File: src/rtl/sim_run_ctrl_if.sv
//------------------------------------------------------------------------------
// Module      : sim_run_ctrl_if
// Description : Control/config/verdict bundle between the harness and the run controller.
// Revision    : 1.0 - initial release
//------------------------------------------------------------------------------
`default_nettype none

interface sim_run_ctrl_if #(
    parameter int CNT_W = 64,
    parameter int RST_W = 8,
    parameter int HB_W  = 32
);
    logic             start;
    logic [RST_W-1:0] cfg_reset_cycles;
    logic [CNT_W-1:0] cfg_max_cycles;
    logic [CNT_W-1:0] cfg_dump_start;
    logic             finish_req;
    logic             fail_req;
    logic             heartbeat;
    logic [HB_W-1:0]  cfg_hb_limit;

    logic             dut_reset;
    logic [CNT_W-1:0] run_cycles;
    logic             dump_en;
    logic             done;
    logic             pass;
    logic             fail;
    logic [1:0]       fail_reason;

    modport master (
        output start, cfg_reset_cycles, cfg_max_cycles, cfg_dump_start,
               finish_req, fail_req, heartbeat, cfg_hb_limit,
        input  dut_reset, run_cycles, dump_en, done, pass, fail, fail_reason
    );

    modport slave (
        input  start, cfg_reset_cycles, cfg_max_cycles, cfg_dump_start,
               finish_req, fail_req, heartbeat, cfg_hb_limit,
        output dut_reset, run_cycles, dump_en, done, pass, fail, fail_reason
    );
endinterface

`default_nettype wire

File: src/rtl/sim_run_ctrl.sv
//------------------------------------------------------------------------------
// Module      : sim_run_ctrl
// Description : Run controller: DUT reset sequencing, cycle count/timeout, verdict
//               latch and dump window. Optional hang detector: RUN_CTRL_HEARTBEAT_EN.
// Revision    : 1.0 - initial release
//------------------------------------------------------------------------------
`default_nettype none

module sim_run_ctrl #(
    parameter int CNT_W        = 64,
    parameter int RST_W        = 8,
    parameter int DRAIN_CYCLES = 16,
    parameter int HB_W         = 32
) (
    input  logic          clock,
    input  logic          reset,
    sim_run_ctrl_if.slave bus
);

    typedef enum logic [2:0] {
        S_IDLE     = 3'd0,
        S_RST_HOLD = 3'd1,
        S_RUN      = 3'd2,
        S_DRAIN    = 3'd3,
        S_DONE     = 3'd4
    } state_t;

    localparam int c_DRAIN_W = (DRAIN_CYCLES > 1) ? $clog2(DRAIN_CYCLES + 1) : 1;
    localparam logic [c_DRAIN_W-1:0] c_DRAIN_LAST =
        c_DRAIN_W'((DRAIN_CYCLES > 0) ? DRAIN_CYCLES - 1 : 0);

    state_t               r_state;
    state_t               w_state_nx;
    logic [RST_W-1:0]     r_hold;
    logic [c_DRAIN_W-1:0] r_drain;
    logic [CNT_W-1:0]     r_run_cycles;
    logic [CNT_W-1:0]     w_run_nx;
    logic                 r_dut_reset;
    logic                 r_dump_en;
    logic                 r_done;
    logic                 r_pass;
    logic                 r_fail;
    logic [1:0]           r_reason;

    logic                 w_start_ok;
    logic [RST_W-1:0]     w_hold_last;
    logic                 w_timeout;
    logic                 w_hang;
    logic                 w_fail_now;
    logic                 w_pass_now;
    logic [1:0]           w_reason_nx;
    logic                 w_cnt_en;
    logic                 w_dump_nx;

    assign w_start_ok  = bus.start && ((r_state == S_IDLE) || (r_state == S_DONE));
    assign w_hold_last = (bus.cfg_reset_cycles == '0) ? '0
                                                      : bus.cfg_reset_cycles - RST_W'(1);
    assign w_timeout   = (bus.cfg_max_cycles != '0) && (r_run_cycles == bus.cfg_max_cycles);

`ifdef RUN_CTRL_HEARTBEAT_EN
    logic [HB_W-1:0] r_hb_cnt;

    // Cleared outside RUN so every run starts with a fresh idle count.
    always_ff @(posedge clock or posedge reset) begin
        if (reset) begin
            r_hb_cnt <= '0;
        end else if ((r_state != S_RUN) || bus.heartbeat) begin
            r_hb_cnt <= '0;
        end else if (r_hb_cnt != '1) begin
            r_hb_cnt <= r_hb_cnt + HB_W'(1);
        end
    end

    assign w_hang = (bus.cfg_hb_limit != '0) && (r_hb_cnt == bus.cfg_hb_limit);
`else
    logic            w_heartbeat_unused;
    logic [HB_W-1:0] w_hb_limit_unused;

    assign w_heartbeat_unused = bus.heartbeat;
    assign w_hb_limit_unused  = bus.cfg_hb_limit;
    assign w_hang             = 1'b0;
`endif

    always_comb begin
        w_state_nx  = r_state;
        w_fail_now  = 1'b0;
        w_pass_now  = 1'b0;
        w_reason_nx = 2'd0;
        case (r_state)
            S_IDLE: begin
                if (bus.start) begin
                    w_state_nx = S_RST_HOLD;
                end
            end
            S_RST_HOLD: begin
                if (r_hold == w_hold_last) begin
                    w_state_nx = S_RUN;
                end
            end
            S_RUN: begin
                if (bus.fail_req) begin
                    w_state_nx  = S_DONE;
                    w_fail_now  = 1'b1;
                    w_reason_nx = 2'd1;
                end else if (w_timeout) begin
                    w_state_nx  = S_DONE;
                    w_fail_now  = 1'b1;
                    w_reason_nx = 2'd2;
                end else if (w_hang) begin
                    w_state_nx  = S_DONE;
                    w_fail_now  = 1'b1;
                    w_reason_nx = 2'd3;
                end else if (bus.finish_req) begin
                    if (DRAIN_CYCLES == 0) begin
                        w_state_nx = S_DONE;
                        w_pass_now = 1'b1;
                    end else begin
                        w_state_nx = S_DRAIN;
                    end
                end
            end
            S_DRAIN: begin
                if (bus.fail_req) begin
                    w_state_nx  = S_DONE;
                    w_fail_now  = 1'b1;
                    w_reason_nx = 2'd1;
                end else if (r_drain == c_DRAIN_LAST) begin
                    w_state_nx = S_DONE;
                    w_pass_now = 1'b1;
                end
            end
            S_DONE: begin
                if (bus.start) begin
                    w_state_nx = S_RST_HOLD;
                end
            end
            default: begin
                w_state_nx = S_IDLE;
            end
        endcase
    end

    // A cycle that ends the run in failure is not counted as completed.
    assign w_cnt_en = ((r_state == S_RUN) || (r_state == S_DRAIN)) && !w_fail_now;

    always_comb begin
        w_run_nx = r_run_cycles;
        if (w_start_ok) begin
            w_run_nx = '0;
        end else if (w_cnt_en && (r_run_cycles != '1)) begin
            w_run_nx = r_run_cycles + CNT_W'(1);
        end
    end

    // Dump window looks one edge ahead so the registered output lines up with run_cycles.
    always_comb begin
        w_dump_nx = 1'b0;
        if ((w_state_nx == S_RST_HOLD) && (bus.cfg_dump_start == '0)) begin
            w_dump_nx = 1'b1;
        end else if (((w_state_nx == S_RUN) || (w_state_nx == S_DRAIN)) &&
                     (w_run_nx >= bus.cfg_dump_start)) begin
            w_dump_nx = 1'b1;
        end
    end

    always_ff @(posedge clock or posedge reset) begin
        if (reset) begin
            r_state      <= S_IDLE;
            r_hold       <= '0;
            r_drain      <= '0;
            r_run_cycles <= '0;
            r_dut_reset  <= 1'b1;
            r_dump_en    <= 1'b0;
        end else begin
            r_state      <= w_state_nx;
            r_hold       <= (r_state == S_RST_HOLD) ? r_hold + RST_W'(1) : '0;
            r_drain      <= (r_state == S_DRAIN) ? r_drain + c_DRAIN_W'(1) : '0;
            r_run_cycles <= w_run_nx;
            r_dut_reset  <= (w_state_nx == S_IDLE) || (w_state_nx == S_RST_HOLD);
            r_dump_en    <= w_dump_nx;
        end
    end

    always_ff @(posedge clock or posedge reset) begin
        if (reset) begin
            r_done   <= 1'b0;
            r_pass   <= 1'b0;
            r_fail   <= 1'b0;
            r_reason <= 2'd0;
        end else if (w_start_ok) begin
            r_done   <= 1'b0;
            r_pass   <= 1'b0;
            r_fail   <= 1'b0;
            r_reason <= 2'd0;
        end else if ((w_state_nx == S_DONE) && (r_state != S_DONE)) begin
            r_done   <= 1'b1;
            r_pass   <= w_pass_now;
            r_fail   <= w_fail_now;
            r_reason <= w_reason_nx;
        end
    end

    assign bus.dut_reset   = r_dut_reset;
    assign bus.run_cycles  = r_run_cycles;
    assign bus.dump_en     = r_dump_en;
    assign bus.done        = r_done;
    assign bus.pass        = r_pass;
    assign bus.fail        = r_fail;
    assign bus.fail_reason = r_reason;

endmodule

`default_nettype wire
File: src/flat_wrapper.sv
// flat-port wrapper written by rule: the top's interface ports become plain ports
module sim_run_ctrl_flat 
#(
    parameter int CNT_W        = 64,
    parameter int RST_W        = 8,
    parameter int DRAIN_CYCLES = 16,
    parameter int HB_W         = 32
)
  (clock, reset, bus_start, bus_cfg_reset_cycles, bus_cfg_max_cycles, bus_cfg_dump_start, bus_finish_req, bus_fail_req, bus_heartbeat, bus_cfg_hb_limit, bus_dut_reset, bus_run_cycles, bus_dump_en, bus_done, bus_pass, bus_fail, bus_fail_reason);
  sim_run_ctrl_if #(.CNT_W(CNT_W), .RST_W(RST_W), .HB_W(HB_W)) bus_i ();
  input  logic clock;
  input  logic reset;
  input wire logic [$bits(bus_i.start)-1:0] bus_start;
  input wire logic [$bits(bus_i.cfg_reset_cycles)-1:0] bus_cfg_reset_cycles;
  input wire logic [$bits(bus_i.cfg_max_cycles)-1:0] bus_cfg_max_cycles;
  input wire logic [$bits(bus_i.cfg_dump_start)-1:0] bus_cfg_dump_start;
  input wire logic [$bits(bus_i.finish_req)-1:0] bus_finish_req;
  input wire logic [$bits(bus_i.fail_req)-1:0] bus_fail_req;
  input wire logic [$bits(bus_i.heartbeat)-1:0] bus_heartbeat;
  input wire logic [$bits(bus_i.cfg_hb_limit)-1:0] bus_cfg_hb_limit;
  output wire logic [$bits(bus_i.dut_reset)-1:0] bus_dut_reset;
  output wire logic [$bits(bus_i.run_cycles)-1:0] bus_run_cycles;
  output wire logic [$bits(bus_i.dump_en)-1:0] bus_dump_en;
  output wire logic [$bits(bus_i.done)-1:0] bus_done;
  output wire logic [$bits(bus_i.pass)-1:0] bus_pass;
  output wire logic [$bits(bus_i.fail)-1:0] bus_fail;
  output wire logic [$bits(bus_i.fail_reason)-1:0] bus_fail_reason;
  assign bus_i.start = bus_start;
  assign bus_i.cfg_reset_cycles = bus_cfg_reset_cycles;
  assign bus_i.cfg_max_cycles = bus_cfg_max_cycles;
  assign bus_i.cfg_dump_start = bus_cfg_dump_start;
  assign bus_i.finish_req = bus_finish_req;
  assign bus_i.fail_req = bus_fail_req;
  assign bus_i.heartbeat = bus_heartbeat;
  assign bus_i.cfg_hb_limit = bus_cfg_hb_limit;
  assign bus_dut_reset = bus_i.dut_reset;
  assign bus_run_cycles = bus_i.run_cycles;
  assign bus_dump_en = bus_i.dump_en;
  assign bus_done = bus_i.done;
  assign bus_pass = bus_i.pass;
  assign bus_fail = bus_i.fail;
  assign bus_fail_reason = bus_i.fail_reason;
  sim_run_ctrl #(.CNT_W(CNT_W), .RST_W(RST_W), .DRAIN_CYCLES(DRAIN_CYCLES), .HB_W(HB_W)) u_core (.clock(clock), .reset(reset), .bus(bus_i));
endmodule
File: config.mk
export PLATFORM = ihp-sg13g2
export DESIGN_NAME = sim_run_ctrl_flat
export DESIGN_NICKNAME = d
export VERILOG_FILES = /design/src/rtl/sim_run_ctrl_if.sv /design/src/rtl/sim_run_ctrl.sv /design/src/flat_wrapper.sv
export SDC_FILE = /design/constraint.sdc
export NUM_CORES = 1
export LEC_CHECK = 0
export CAP_MARGIN = 40
export CORE_UTILIZATION = 40
export DETAILED_ROUTE_END_ITERATION = 6
export DONT_BUFFER_PORTS = 1
export GPL_ROUTABILITY_DRIVEN = 0
export MAX_ROUTING_LAYER = Metal4
export PLACE_DENSITY_LB_ADDON = 0.15
export SLEW_MARGIN = 20
export SYNTH_ARGS = -nofsm -noshare
export SYNTH_HDL_FRONTEND = slang
export SYNTH_SLANG_ARGS = --single-unit
File: constraint.sdc
create_clock -name clock -period 4.4 [get_ports clock]
set_input_delay 0 -clock clock [delete_from_list [all_inputs] [get_ports clock]]
set_output_delay 0 -clock clock [all_outputs]
set_load 0.02 [all_outputs]
==> impl_metrics.py, run 1 <==
metrics = {
    "outcome": {
        "outcome": "finished, violations left",
        "violations": "fanout limit",
    },
    "global_route": {
        "grt_max_degree": 17,
        "grt_pass1_wl_um": 70400,
        "grt_pass1_vias": 8561,
        "antenna_found_initial": 0,
        "overflow": 0,
        "grt_usage_pct": 16.7,
    },
    "logic_synthesis": {
        "ys_ff_latch": 87,
        "avgSynthCellArea_sq_um": 12.9,
        "syn_nets": 1373,
        "yosysMostFrequentCell": "nor2_1",
        "synth_top_area_share_pct": 27.6,
        "synthFlopType": "dfrbpq_1",
        "synth.distinct_cells": 33,
        "synthCells": 1199,
        "netlist_area_sq_mm": 0.0154,
        "synth_common_cells": "120 x nor2_1, 87 x dfrbpq_1, 84 x inv_1",
        "yosys_warnings": 1,
        "synth_area_leaders": "dfrbpq_1 28%, xor2_1 7.1%, nor2_1 5.6%, xnor2_1 5.4%, nor4_1 5.3%",
        "synth_seq_area_share_pct": 27.6,
        "yosys.area.top_type": "dfrbpq_1",
    },
    "job": {
        "maxCapViolations": 0,
    },
    "detailed_routing": {
        "first_pass_iters": 5,
        "wl_um": 50000,
        "metal2Wirelength_um": 23400,
        "drc": 0,
        "vias": 8894,
        "wl_metal3_um": 23200,
        "dr_wl_metal4_um": 3400,
        "ant_nets": 0,
        "vias_per_cell": 7.51,
        "highest_layer": "Metal4",
        "drt-initial-drc-count": 680,
        "wire_per_inst_um": 42.2,
    },
    "sta": {
        "relSlewSlack_pct": 79.5,
        "drv_fanout": 1,
        "maxSlewViolCount": 0,
        "finalSetupViolCount": 0,
        "rsz0062_at_grt": "false",
        "setup_tns_ns": 0,
        "skew_ns": 0.0119,
        "setup_slack_ns": 0.847,
        "fin_hold_ws_ns": 0.0220,
        "hold_viol_final": 0,
        "fmax_ghz": 0.281,
        "period_share_pct": 80.8,
        "fin_crit_ns": 3.55,
        "tightestPinTransition_ns": 0.515,
    },
    "placed_design": {
        "port_buffers": 0,
        "detailedPlace.worstSlack_ns": 0.985,
        "placed_cell_area_sq_mm": 0.0149,
        "dp_hpwl_um": 42600,
    },
    "clock_tree": {
        "clk_path_buf_depth": 2,
        "cts_max_level": 4,
        "cts_hold_buffers": 4,
        "cts_setup_buffers": 0,
        "clock_latency_ns": 0.31,
        "clock-sinks": 87,
        "clk_pin_slew_ns": 0.03,
        "cts_tree": "built",
        "clock-root-buffer": "buf_8",
        "cts_buffers": 17,
        "cts_resized": 0,
    },
    "floorplan": {
        "dieArea_sq_mm": 0.0536,
        "die_h_um": 231,
        "coreArea_sq_mm": 0.0378,
        "rows": 51,
        "num_io_pins": 245,
        "initial_core_util_pct": 40.9,
        "taps": 0,
        "fp.dieW_um": 231,
    },
    "worst_setup_path": {
        "reg2reg_depth": 17,
        "r2r-start": "u_core.bus.run_cycles[32]$_DFF_PP0_",
        "cp.arrival_ns": 3.74,
        "critPathLaunchType": "flop",
        "r2r_setup_slack_ns": 0.85,
        "path_class": "reg -> reg",
        "cp.required_ns": 4.58,
        "cp_max_fo": 8,
        "r2r-end": "u_core.bus.dump_en$_DFF_PP0_",
        "end_kind": "flop",
    },
    "finish": {
        "drive_gt1_share_pct": 2.53,
        "antennaDiodeCount": 0,
        "num-fill-cells": 2436,
        "utilization_pct": 41.8,
        "layout.nets": 1352,
        "area_growth_pct": 2.28,
        "final_area_sq_mm": 0.0158,
    },
    "power_and_ir_drop": {
        "pwr-share-clk_pct": 36.3,
        "vdd_drop_max_mv": 2.81,
        "switchingPower_uw": 507,
        "pwr-share-comb_pct": 12.7,
        "p_int_uw": 1790,
        "p_sw_share_pct": 22.1,
        "cellPowerDensity_mw_per_mm2": 145,
        "p_leak_uw": 1.42,
        "p_seq_share_pct": 51.0,
    },
    "worst_hold_path": {
        "hp-start": "bus_cfg_dump_start[41]",
        "hold_end": "u_core.bus.dump_en$_DFF_PP0_",
        "hold_depth": 4,
        "hold_class": "in -> reg",
    },
}
[power groups by stage]
stage | logic (uW) | registers, uW | clock network [uW]
finish | 291 | 1170 | 833
global route | 322 | 1170 | 877
CTS | 288 | 1170 | 844
detailed placement | 283 | 1180 | 0
global placement | 282 | 1180 | 0
floorplan | 238 | 1160 | 0
[layout make-up]
| type | count | area, sq um | share of cell area, % |
|---|---|---|---|
| clock inverter | 9 | 49.0 | 0.310 |
| clock buffer | 17 | 749 | 4.75 |
| inverter | 84 | 457 | 2.90 |
| multi-input combinational | 920 | 9730 | 61.7 |
| timing repair buffer | 68 | 535 | 3.39 |
| sequential | 87 | 4260 | 27.0 |
[metrics by stage]
stage | power, uW | std cells
6_report | 2290 | 1185
5_1_grt | 2370 | 1185
4_1_cts | 2300 | 1185
3_5_place_dp | 1460 | 1155
3_3_place_gp | 1460 | 1155
2_1_floorplan | 1390 | 1199
[registers in the layout, indices dropped and copies added, names as in the netlist]
signal,flops
u_core.r_state,3
u_core.bus.dut_reset,1
u_core.bus.pass,1
u_core.bus.dump_en,1
u_core.bus.done,1
u_core.r_hold,8
u_core.bus.fail,1
u_core.bus.run_cycles,64
u_core.r_drain,5
u_core.bus.fail_reason,2
[cell families after synthesis]
group | count (synthesis) | share of synthesized area (%)
XOR/XNOR | 132 | 12.4
multiplexers | 20 | 2.35
AND/OR/NAND/NOR | 580 | 35.7
flip-flops | 87 | 27.6
AO/OA/AOI/OAI | 188 | 12.6
buffers and inverters | 192 | 9.32
[routing by layer]
| layer | vias to the layer above | track usage (%) |
|---|---|---|
| Metal4 | 0 | 1.09 |
| Metal3 | 375 | 19.9 |
| Metal5 | - | - |
| Metal2 | 4287 | 28.3 |
| Metal1 | 4232 | - |
[placed cells by master (no fill, tap or decap), types with 16 or more instances in the layout]
| master | instances |
|---|---|
| nor4_1 | 75 |
| mux2_1 | 20 |
| a221oi_1 | 23 |
| nand4_1 | 55 |
| nand2_1 | 61 |
| o21ai_1 | 71 |
| dfrbpq_1 | 87 |
| nand3_1 | 46 |
| nor2_1 | 120 |
| and2_1 | 33 |
| nand2b_1 | 20 |
| a21o_1 | 19 |
| a21oi_1 | 52 |
| xor2_1 | 75 |
| nor2b_1 | 39 |
| and4_1 | 24 |
| or2_1 | 16 |
| buf_1 | 61 |
| inv_1 | 93 |
| xnor2_1 | 57 |
| nor3_1 | 52 |
| a22oi_1 | 21 |
| buf_16 | 16 |
[worst max-delay path: stages, from the launching register on]
cell      delay [ns]
dfrbpq_1        0.34
xor2_1          0.19
nor4_1          0.24
nand4_1         0.18
nor4_2          0.33
a21oi_2         0.26
buf_1           0.21
buf_1           0.19
buf_1           0.13
and2_1          0.12
xnor2_1         0.14
o21ai_1         0.11
nand4_1         0.12
nor3_1          0.35
nand3_1         0.14
nor2b_1         0.11
nor4_2          0.14
a21o_1          0.14
[worst max path at each step]
| stage | from | slack [ns] | endpoint |
|---|---|---|---|
| floorplan | u_core.bus.run_cycles[9]$_DFF_PP0_ | 1.83 | u_core.bus.dump_en$_DFF_PP0_ |
| global placement | u_core.bus.run_cycles[34]$_DFF_PP0_ | 1.0 | u_core.bus.dump_en$_DFF_PP0_ |
| detailed placement | u_core.bus.run_cycles[57]$_DFF_PP0_ | 0.98 | u_core.bus.dump_en$_DFF_PP0_ |
| CTS | u_core.bus.run_cycles[4]$_DFF_PP0_ | 0.94 | u_core.bus.dump_en$_DFF_PP0_ |
| global route | u_core.bus.run_cycles[34]$_DFF_PP0_ | 0.62 | u_core.bus.dump_en$_DFF_PP0_ |
| finish | u_core.bus.run_cycles[32]$_DFF_PP0_ | 0.85 | u_core.bus.dump_en$_DFF_PP0_ |
Power figures use the tool's default switching activity.
==> run 2: changes to the inputs <==
- clock period: 4.4 -> 2.9 ns (I/O delays scaled with it)
==> impl_metrics.py, run 2 (synthesis results as in run 1) <==
metrics = {
    "finish": {
        "drive_gt1_share_pct": 5.82,
        "layout.nets": 1508,
        "final_area_sq_mm": 0.0172,
        "antennaDiodeCount": 0,
        "largest_register_ffs": 64,
        "final_common_cell": "buf_1",
        "num-fill-cells": 2421,
        "layout_common_cells": "190 x buf_1, 120 x nor2_1, 93 x inv_1",
        "area_growth_pct": 11.2,
    },
    "outcome": {
        "outcome": "finished, violations left",
        "violations": "fanout limit",
    },
    "clock_tree": {
        "clk_pin_slew_ns": 0.03,
        "clock-sinks": 87,
        "clock-root-buffer": "buf_8",
        "clock_latency_ns": 0.31,
        "clk_path_buf_depth": 2,
        "cts_buffers": 17,
        "cts_tree": "built",
        "cts_max_level": 4,
    },
    "sta": {
        "hold_viol_final": 0,
        "tightestPinTransition_ns": 0.441,
        "finalSetupViolCount": 0,
        "relSlewSlack_pct": 82.4,
        "fmax_ghz": 0.358,
        "skew_ns": 0.0134,
        "drv_fanout": 1,
        "fin_crit_ns": 2.79,
        "setup_slack_ns": 0.111,
        "period_share_pct": 96.2,
        "maxSlewViolCount": 0,
    },
    "worst_setup_path": {
        "path_class": "reg -> reg",
        "cp.arrival_ns": 2.98,
        "end_kind": "flop",
        "cp_max_fo": 5,
        "critPathLaunchType": "flop",
        "cp.required_ns": 3.09,
        "r2r_setup_slack_ns": 0.11,
    },
    "global_route": {
        "grt_use_metal2_pct": 30.2,
        "grt_pass1_vias": 9203,
        "use_metal3_pct": 20.5,
        "grt_max_degree": 17,
        "top_usage_layer": "Metal2",
        "grt_pass1_wl_um": 73700,
        "use_metal4_pct": 0.738,
        "antenna_found_initial": 0,
        "overflow": 0,
        "grt_usage_pct": 17.4,
    },
    "detailed_routing": {
        "vias": 9617,
        "ant_nets": 0,
        "wire_per_inst_um": 39.0,
        "drc": 0,
        "wl_um": 52300,
        "drt-initial-drc-count": 753,
        "first_pass_iters": 5,
        "vias_per_cell": 7.17,
    },
    "power_and_ir_drop": {
        "vdd_drop_max_mv": 4.98,
        "p_leak_uw": 1.34,
        "cellPowerDensity_mw_per_mm2": 204,
    },
    "job": {
        "maxCapViolations": 0,
    },
    "floorplan": {
        "coreArea_sq_mm": 0.0378,
        "dieArea_sq_mm": 0.0536,
        "initial_core_util_pct": 40.9,
        "rows": 51,
        "num_io_pins": 245,
        "die_h_um": 231,
        "taps": 0,
        "fp.dieW_um": 231,
    },
    "placed_design": {
        "placed_cell_area_sq_mm": 0.0160,
        "detailedPlace.worstSlack_ns": 0.0349,
        "port_buffers": 0,
        "dp_hpwl_um": 45000,
    },
    "worst_hold_path": {
        "hold_class": "in -> reg",
    },
}
[run 2: per-stage QoR]
step / setup TNS, ns / hold slack (ns) / total power, uW / std cells / utilization (%)
2_1_floorplan: 0 / 0.125 / 2120 / 1199 / -
3_3_place_gp: -0.0124 / 0.132 / 2240 / 1292 / 42.3
3_5_place_dp: 0 / 0.131 / 2240 / 1292 / 42.3
4_1_cts: 0 / 0.0189 / 3500 / 1324 / 44.7
5_1_grt: -0.000816 / 0.0336 / 3610 / 1341 / 45.4
6_report: 0 / 0.0388 / 3500 / 1341 / 45.4
[run 2: path summary, 6_finish.rpt]
path | from | end | cells after the start
max in group asynchronous | reset | u_core.bus.run_cycles[57]$_DFF_PP0_ | 5
setup / recovery | u_core.bus.run_cycles[10]$_DFF_PP0_ | u_core.bus.dump_en$_DFF_PP0_ | 13
setup reg to reg | u_core.bus.run_cycles[10]$_DFF_PP0_ | u_core.bus.dump_en$_DFF_PP0_ | 13
hold / removal | bus_fail_req | u_core.r_state[1]$_DFF_PP0_ | 3
hold reg to reg | u_core.r_drain[0]$_DFF_PP0_ | u_core.r_drain[0]$_DFF_PP0_ | 1
min in group asynchronous | reset | u_core.bus.pass$_DFFE_PP0P_ | 2
[run 2: per-layer routing]
layer / part of all wire, % / wire (um)
Metal5: 0 / 0
Metal4: 7.2 / 3760
Metal2: 47 / 24500
Metal3: 46 / 24100
[run 2: timing repair]
| item | CTS | global route |
|---|---|---|
| setup buffers | 0 | 17 |
| endpoints found under the hold margin | 12 | 0 |
| hold buffers | 6 | 0 |
| setup endpoints to repair | 0 | 1 |
| gates resized for setup | 0 | 30 |
[run 2: area by class of cell]
cell class	instances	area [sq um]	share of cell area, %
Clock buffer	17	749	4.37
Clock inverter	9	49.0	0.286
Inverter	84	457	2.66
Multi-Input combinational cell	920	9850	57.4
Sequential cell	87	4270	24.9
Timing Repair Buffer	224	1780	10.4
[run 2: report_power, final]
part	switching, uW	internal (uW)
registers	55.0	1710
logic	295	181
clock network	419	837
total	769	2730
[run 2: worst max-delay path, cell delays in order, from the launching register on]
cell and delay [ns]:
dfrbpq_1 0.24, nand4_1 0.21, nor4_2 0.23, buf_1 0.14
and4_1 0.19, and3_1 0.17, and4_1 0.24, mux2_1 0.20
a221oi_1 0.18, nand4_1 0.31, nor2_1 0.12, nand4_1 0.17
nor4_2 0.16, a21o_1 0.13
==> run 3: changes to the inputs <==
- clock period: 2.9 -> 3.1 ns (I/O delays scaled with it)
==> impl_metrics.py, run 3 (synthesis results as in run 1) <==
metrics = {
    "outcome": {
        "outcome": "finished, violations left",
        "violations": "fanout limit",
    },
    "floorplan": {
        "coreArea_sq_mm": 0.0378,
        "rows": 51,
        "initial_core_util_pct": 40.9,
        "dieArea_sq_mm": 0.0536,
        "num_io_pins": 245,
        "fp.dieW_um": 231,
        "die_h_um": 231,
        "taps": 0,
    },
    "global_route": {
        "grt_max_degree": 17,
        "grt_pass1_vias": 8863,
        "grt_usage_pct": 17.2,
        "antenna_found_initial": 0,
        "overflow": 0,
        "grt_pass1_wl_um": 72400,
    },
    "finish": {
        "largest_register_ffs": 64,
        "layout_common_cells": "134 x buf_1, 120 x nor2_1, 93 x inv_1",
        "area_growth_pct": 6.88,
        "antennaDiodeCount": 0,
        "layout.nets": 1439,
        "final_common_cell": "buf_1",
        "drive_gt1_share_pct": 3.69,
    },
    "clock_tree": {
        "clock_latency_ns": 0.30,
        "clk_path_buf_depth": 2,
        "cts_buffers": 17,
        "cts_max_level": 4,
        "clock-root-buffer": "buf_8",
        "clock-sinks": 87,
        "clk_pin_slew_ns": 0.03,
        "cts_tree": "built",
    },
    "sta": {
        "setup_tns_ns": 0,
        "hold_viol_final": 0,
        "period_share_pct": 94.0,
        "fin_hold_ws_ns": 0.0552,
        "drv_fanout": 1,
        "finalSetupViolCount": 0,
        "skew_ns": 0.00321,
        "fin_crit_ns": 2.92,
        "tightestPinTransition_ns": 0.394,
        "maxSlewViolCount": 0,
        "fmax_ghz": 0.343,
        "relSlewSlack_pct": 84.3,
    },
    "worst_setup_path": {
        "cp.arrival_ns": 3.10,
        "cp_max_fo": 6,
        "path_class": "reg -> reg",
        "critPathLaunchType": "flop",
        "cp.required_ns": 3.29,
        "end_kind": "flop",
    },
    "job": {
        "maxCapViolations": 0,
    },
    "placed_design": {
        "port_buffers": 0,
        "dp_hpwl_um": 44000,
    },
    "detailed_routing": {
        "vias_per_cell": 7.28,
        "drt-initial-drc-count": 739,
        "first_pass_iters": 5,
        "drc": 0,
        "ant_nets": 0,
        "wire_per_inst_um": 40.3,
        "wl_um": 51200,
        "vias": 9255,
    },
    "worst_hold_path": {
        "hold_class": "in -> reg",
    },
    "power_and_ir_drop": {
        "vdd_drop_max_mv": 4.64,
        "p_leak_uw": 1.38,
        "p_total_uw": 3250,
        "cellPowerDensity_mw_per_mm2": 197,
    },
}
-- run 3: cell types whose count changed in the layout (fill, tap and decap cells not counted), moves of 2 or more --
cell,previous run,this run
buf_4,6,0
dfrbpq_2,7,0
and4_1,22,24
nor4_1,69,72
and4_2,2,0
nor3_1,47,52
nor4_2,11,8
buf_2,21,15
dfrbpq_1,80,87
buf_1,190,134
nor3_2,7,2
-- run 3: worst paths after layout --
kind                       cells after the start                                 from                                  end  slack [ns]
max                                           15  u_core.bus.run_cycles[27]$_DFF_PP0_         u_core.bus.dump_en$_DFF_PP0_        0.18
min                                            4               bus_cfg_dump_start[31]         u_core.bus.dump_en$_DFF_PP0_        0.06
max reg2reg                                   15  u_core.bus.run_cycles[27]$_DFF_PP0_         u_core.bus.dump_en$_DFF_PP0_        0.18
min reg2reg                                    1          u_core.r_drain[0]$_DFF_PP0_          u_core.r_drain[0]$_DFF_PP0_        0.32
max in group asynchronous                      6                                reset  u_core.bus.run_cycles[50]$_DFF_PP0_        1.88
min in group asynchronous                      2                                reset          u_core.r_drain[3]$_DFF_PP0_        0.39
-- run 3: per-stage QoR --
step	setup WS [ns]	util, %	std cells	cell area (sq um)
finish	0.185	43.7	1272	16500
floorplan	0.526	-	1199	15400
CTS	0.0795	43.5	1269	16400
detailed placement	0.0859	41.1	1237	15500
global placement	0.116	41.1	1237	15500
global route	-0.000646	43.7	1272	16500
-- run 3: timing repair --
item	4_1_cts	5_1_grt
setup buffers	0	3
hold endpoints to repair	12	0
setup endpoints to repair	0	1
gates resized for setup	0	8
hold buffers	6	0
-- run 3: critical path: stages (launching register included) --
cell and delay [ns]:
dfrbpq_1 0.29, and4_1 0.25, and4_1 0.23, and4_1 0.26
buf_2 0.14, buf_1 0.14, and2_1 0.17, nand2_1 0.10
xor2_1 0.12, nor2_1 0.14, xnor2_1 0.09, a21oi_1 0.09
nand3_1 0.11, dlygate4sd3_1 0.43, nor4_2 0.10, a21o_1 0.13
-- run 3: where the power goes --
part | switching [uW] | internal [uW]
Clock | 385 | 781
Sequential | 54.1 | 1600
Combinational | 268 | 165
-- run 3: area by class of cell --
type / count / area (sq um)
fillers: 2407 / 21300
multi-input cells: 920 / 9770
flip-flops and latches: 87 / 4260
repair buffers: 155 / 1210
clock buffers: 17 / 749
inverters: 84 / 457
clock inverters: 9 / 49.0
-- run 3: per-layer routing --
layer | global-route usage [%] | wire [um]
Metal5 | - | 0
Metal4 | 0.770 | 3690
Metal3 | 20.5 | 23600
Metal2 | 29.4 | 23900
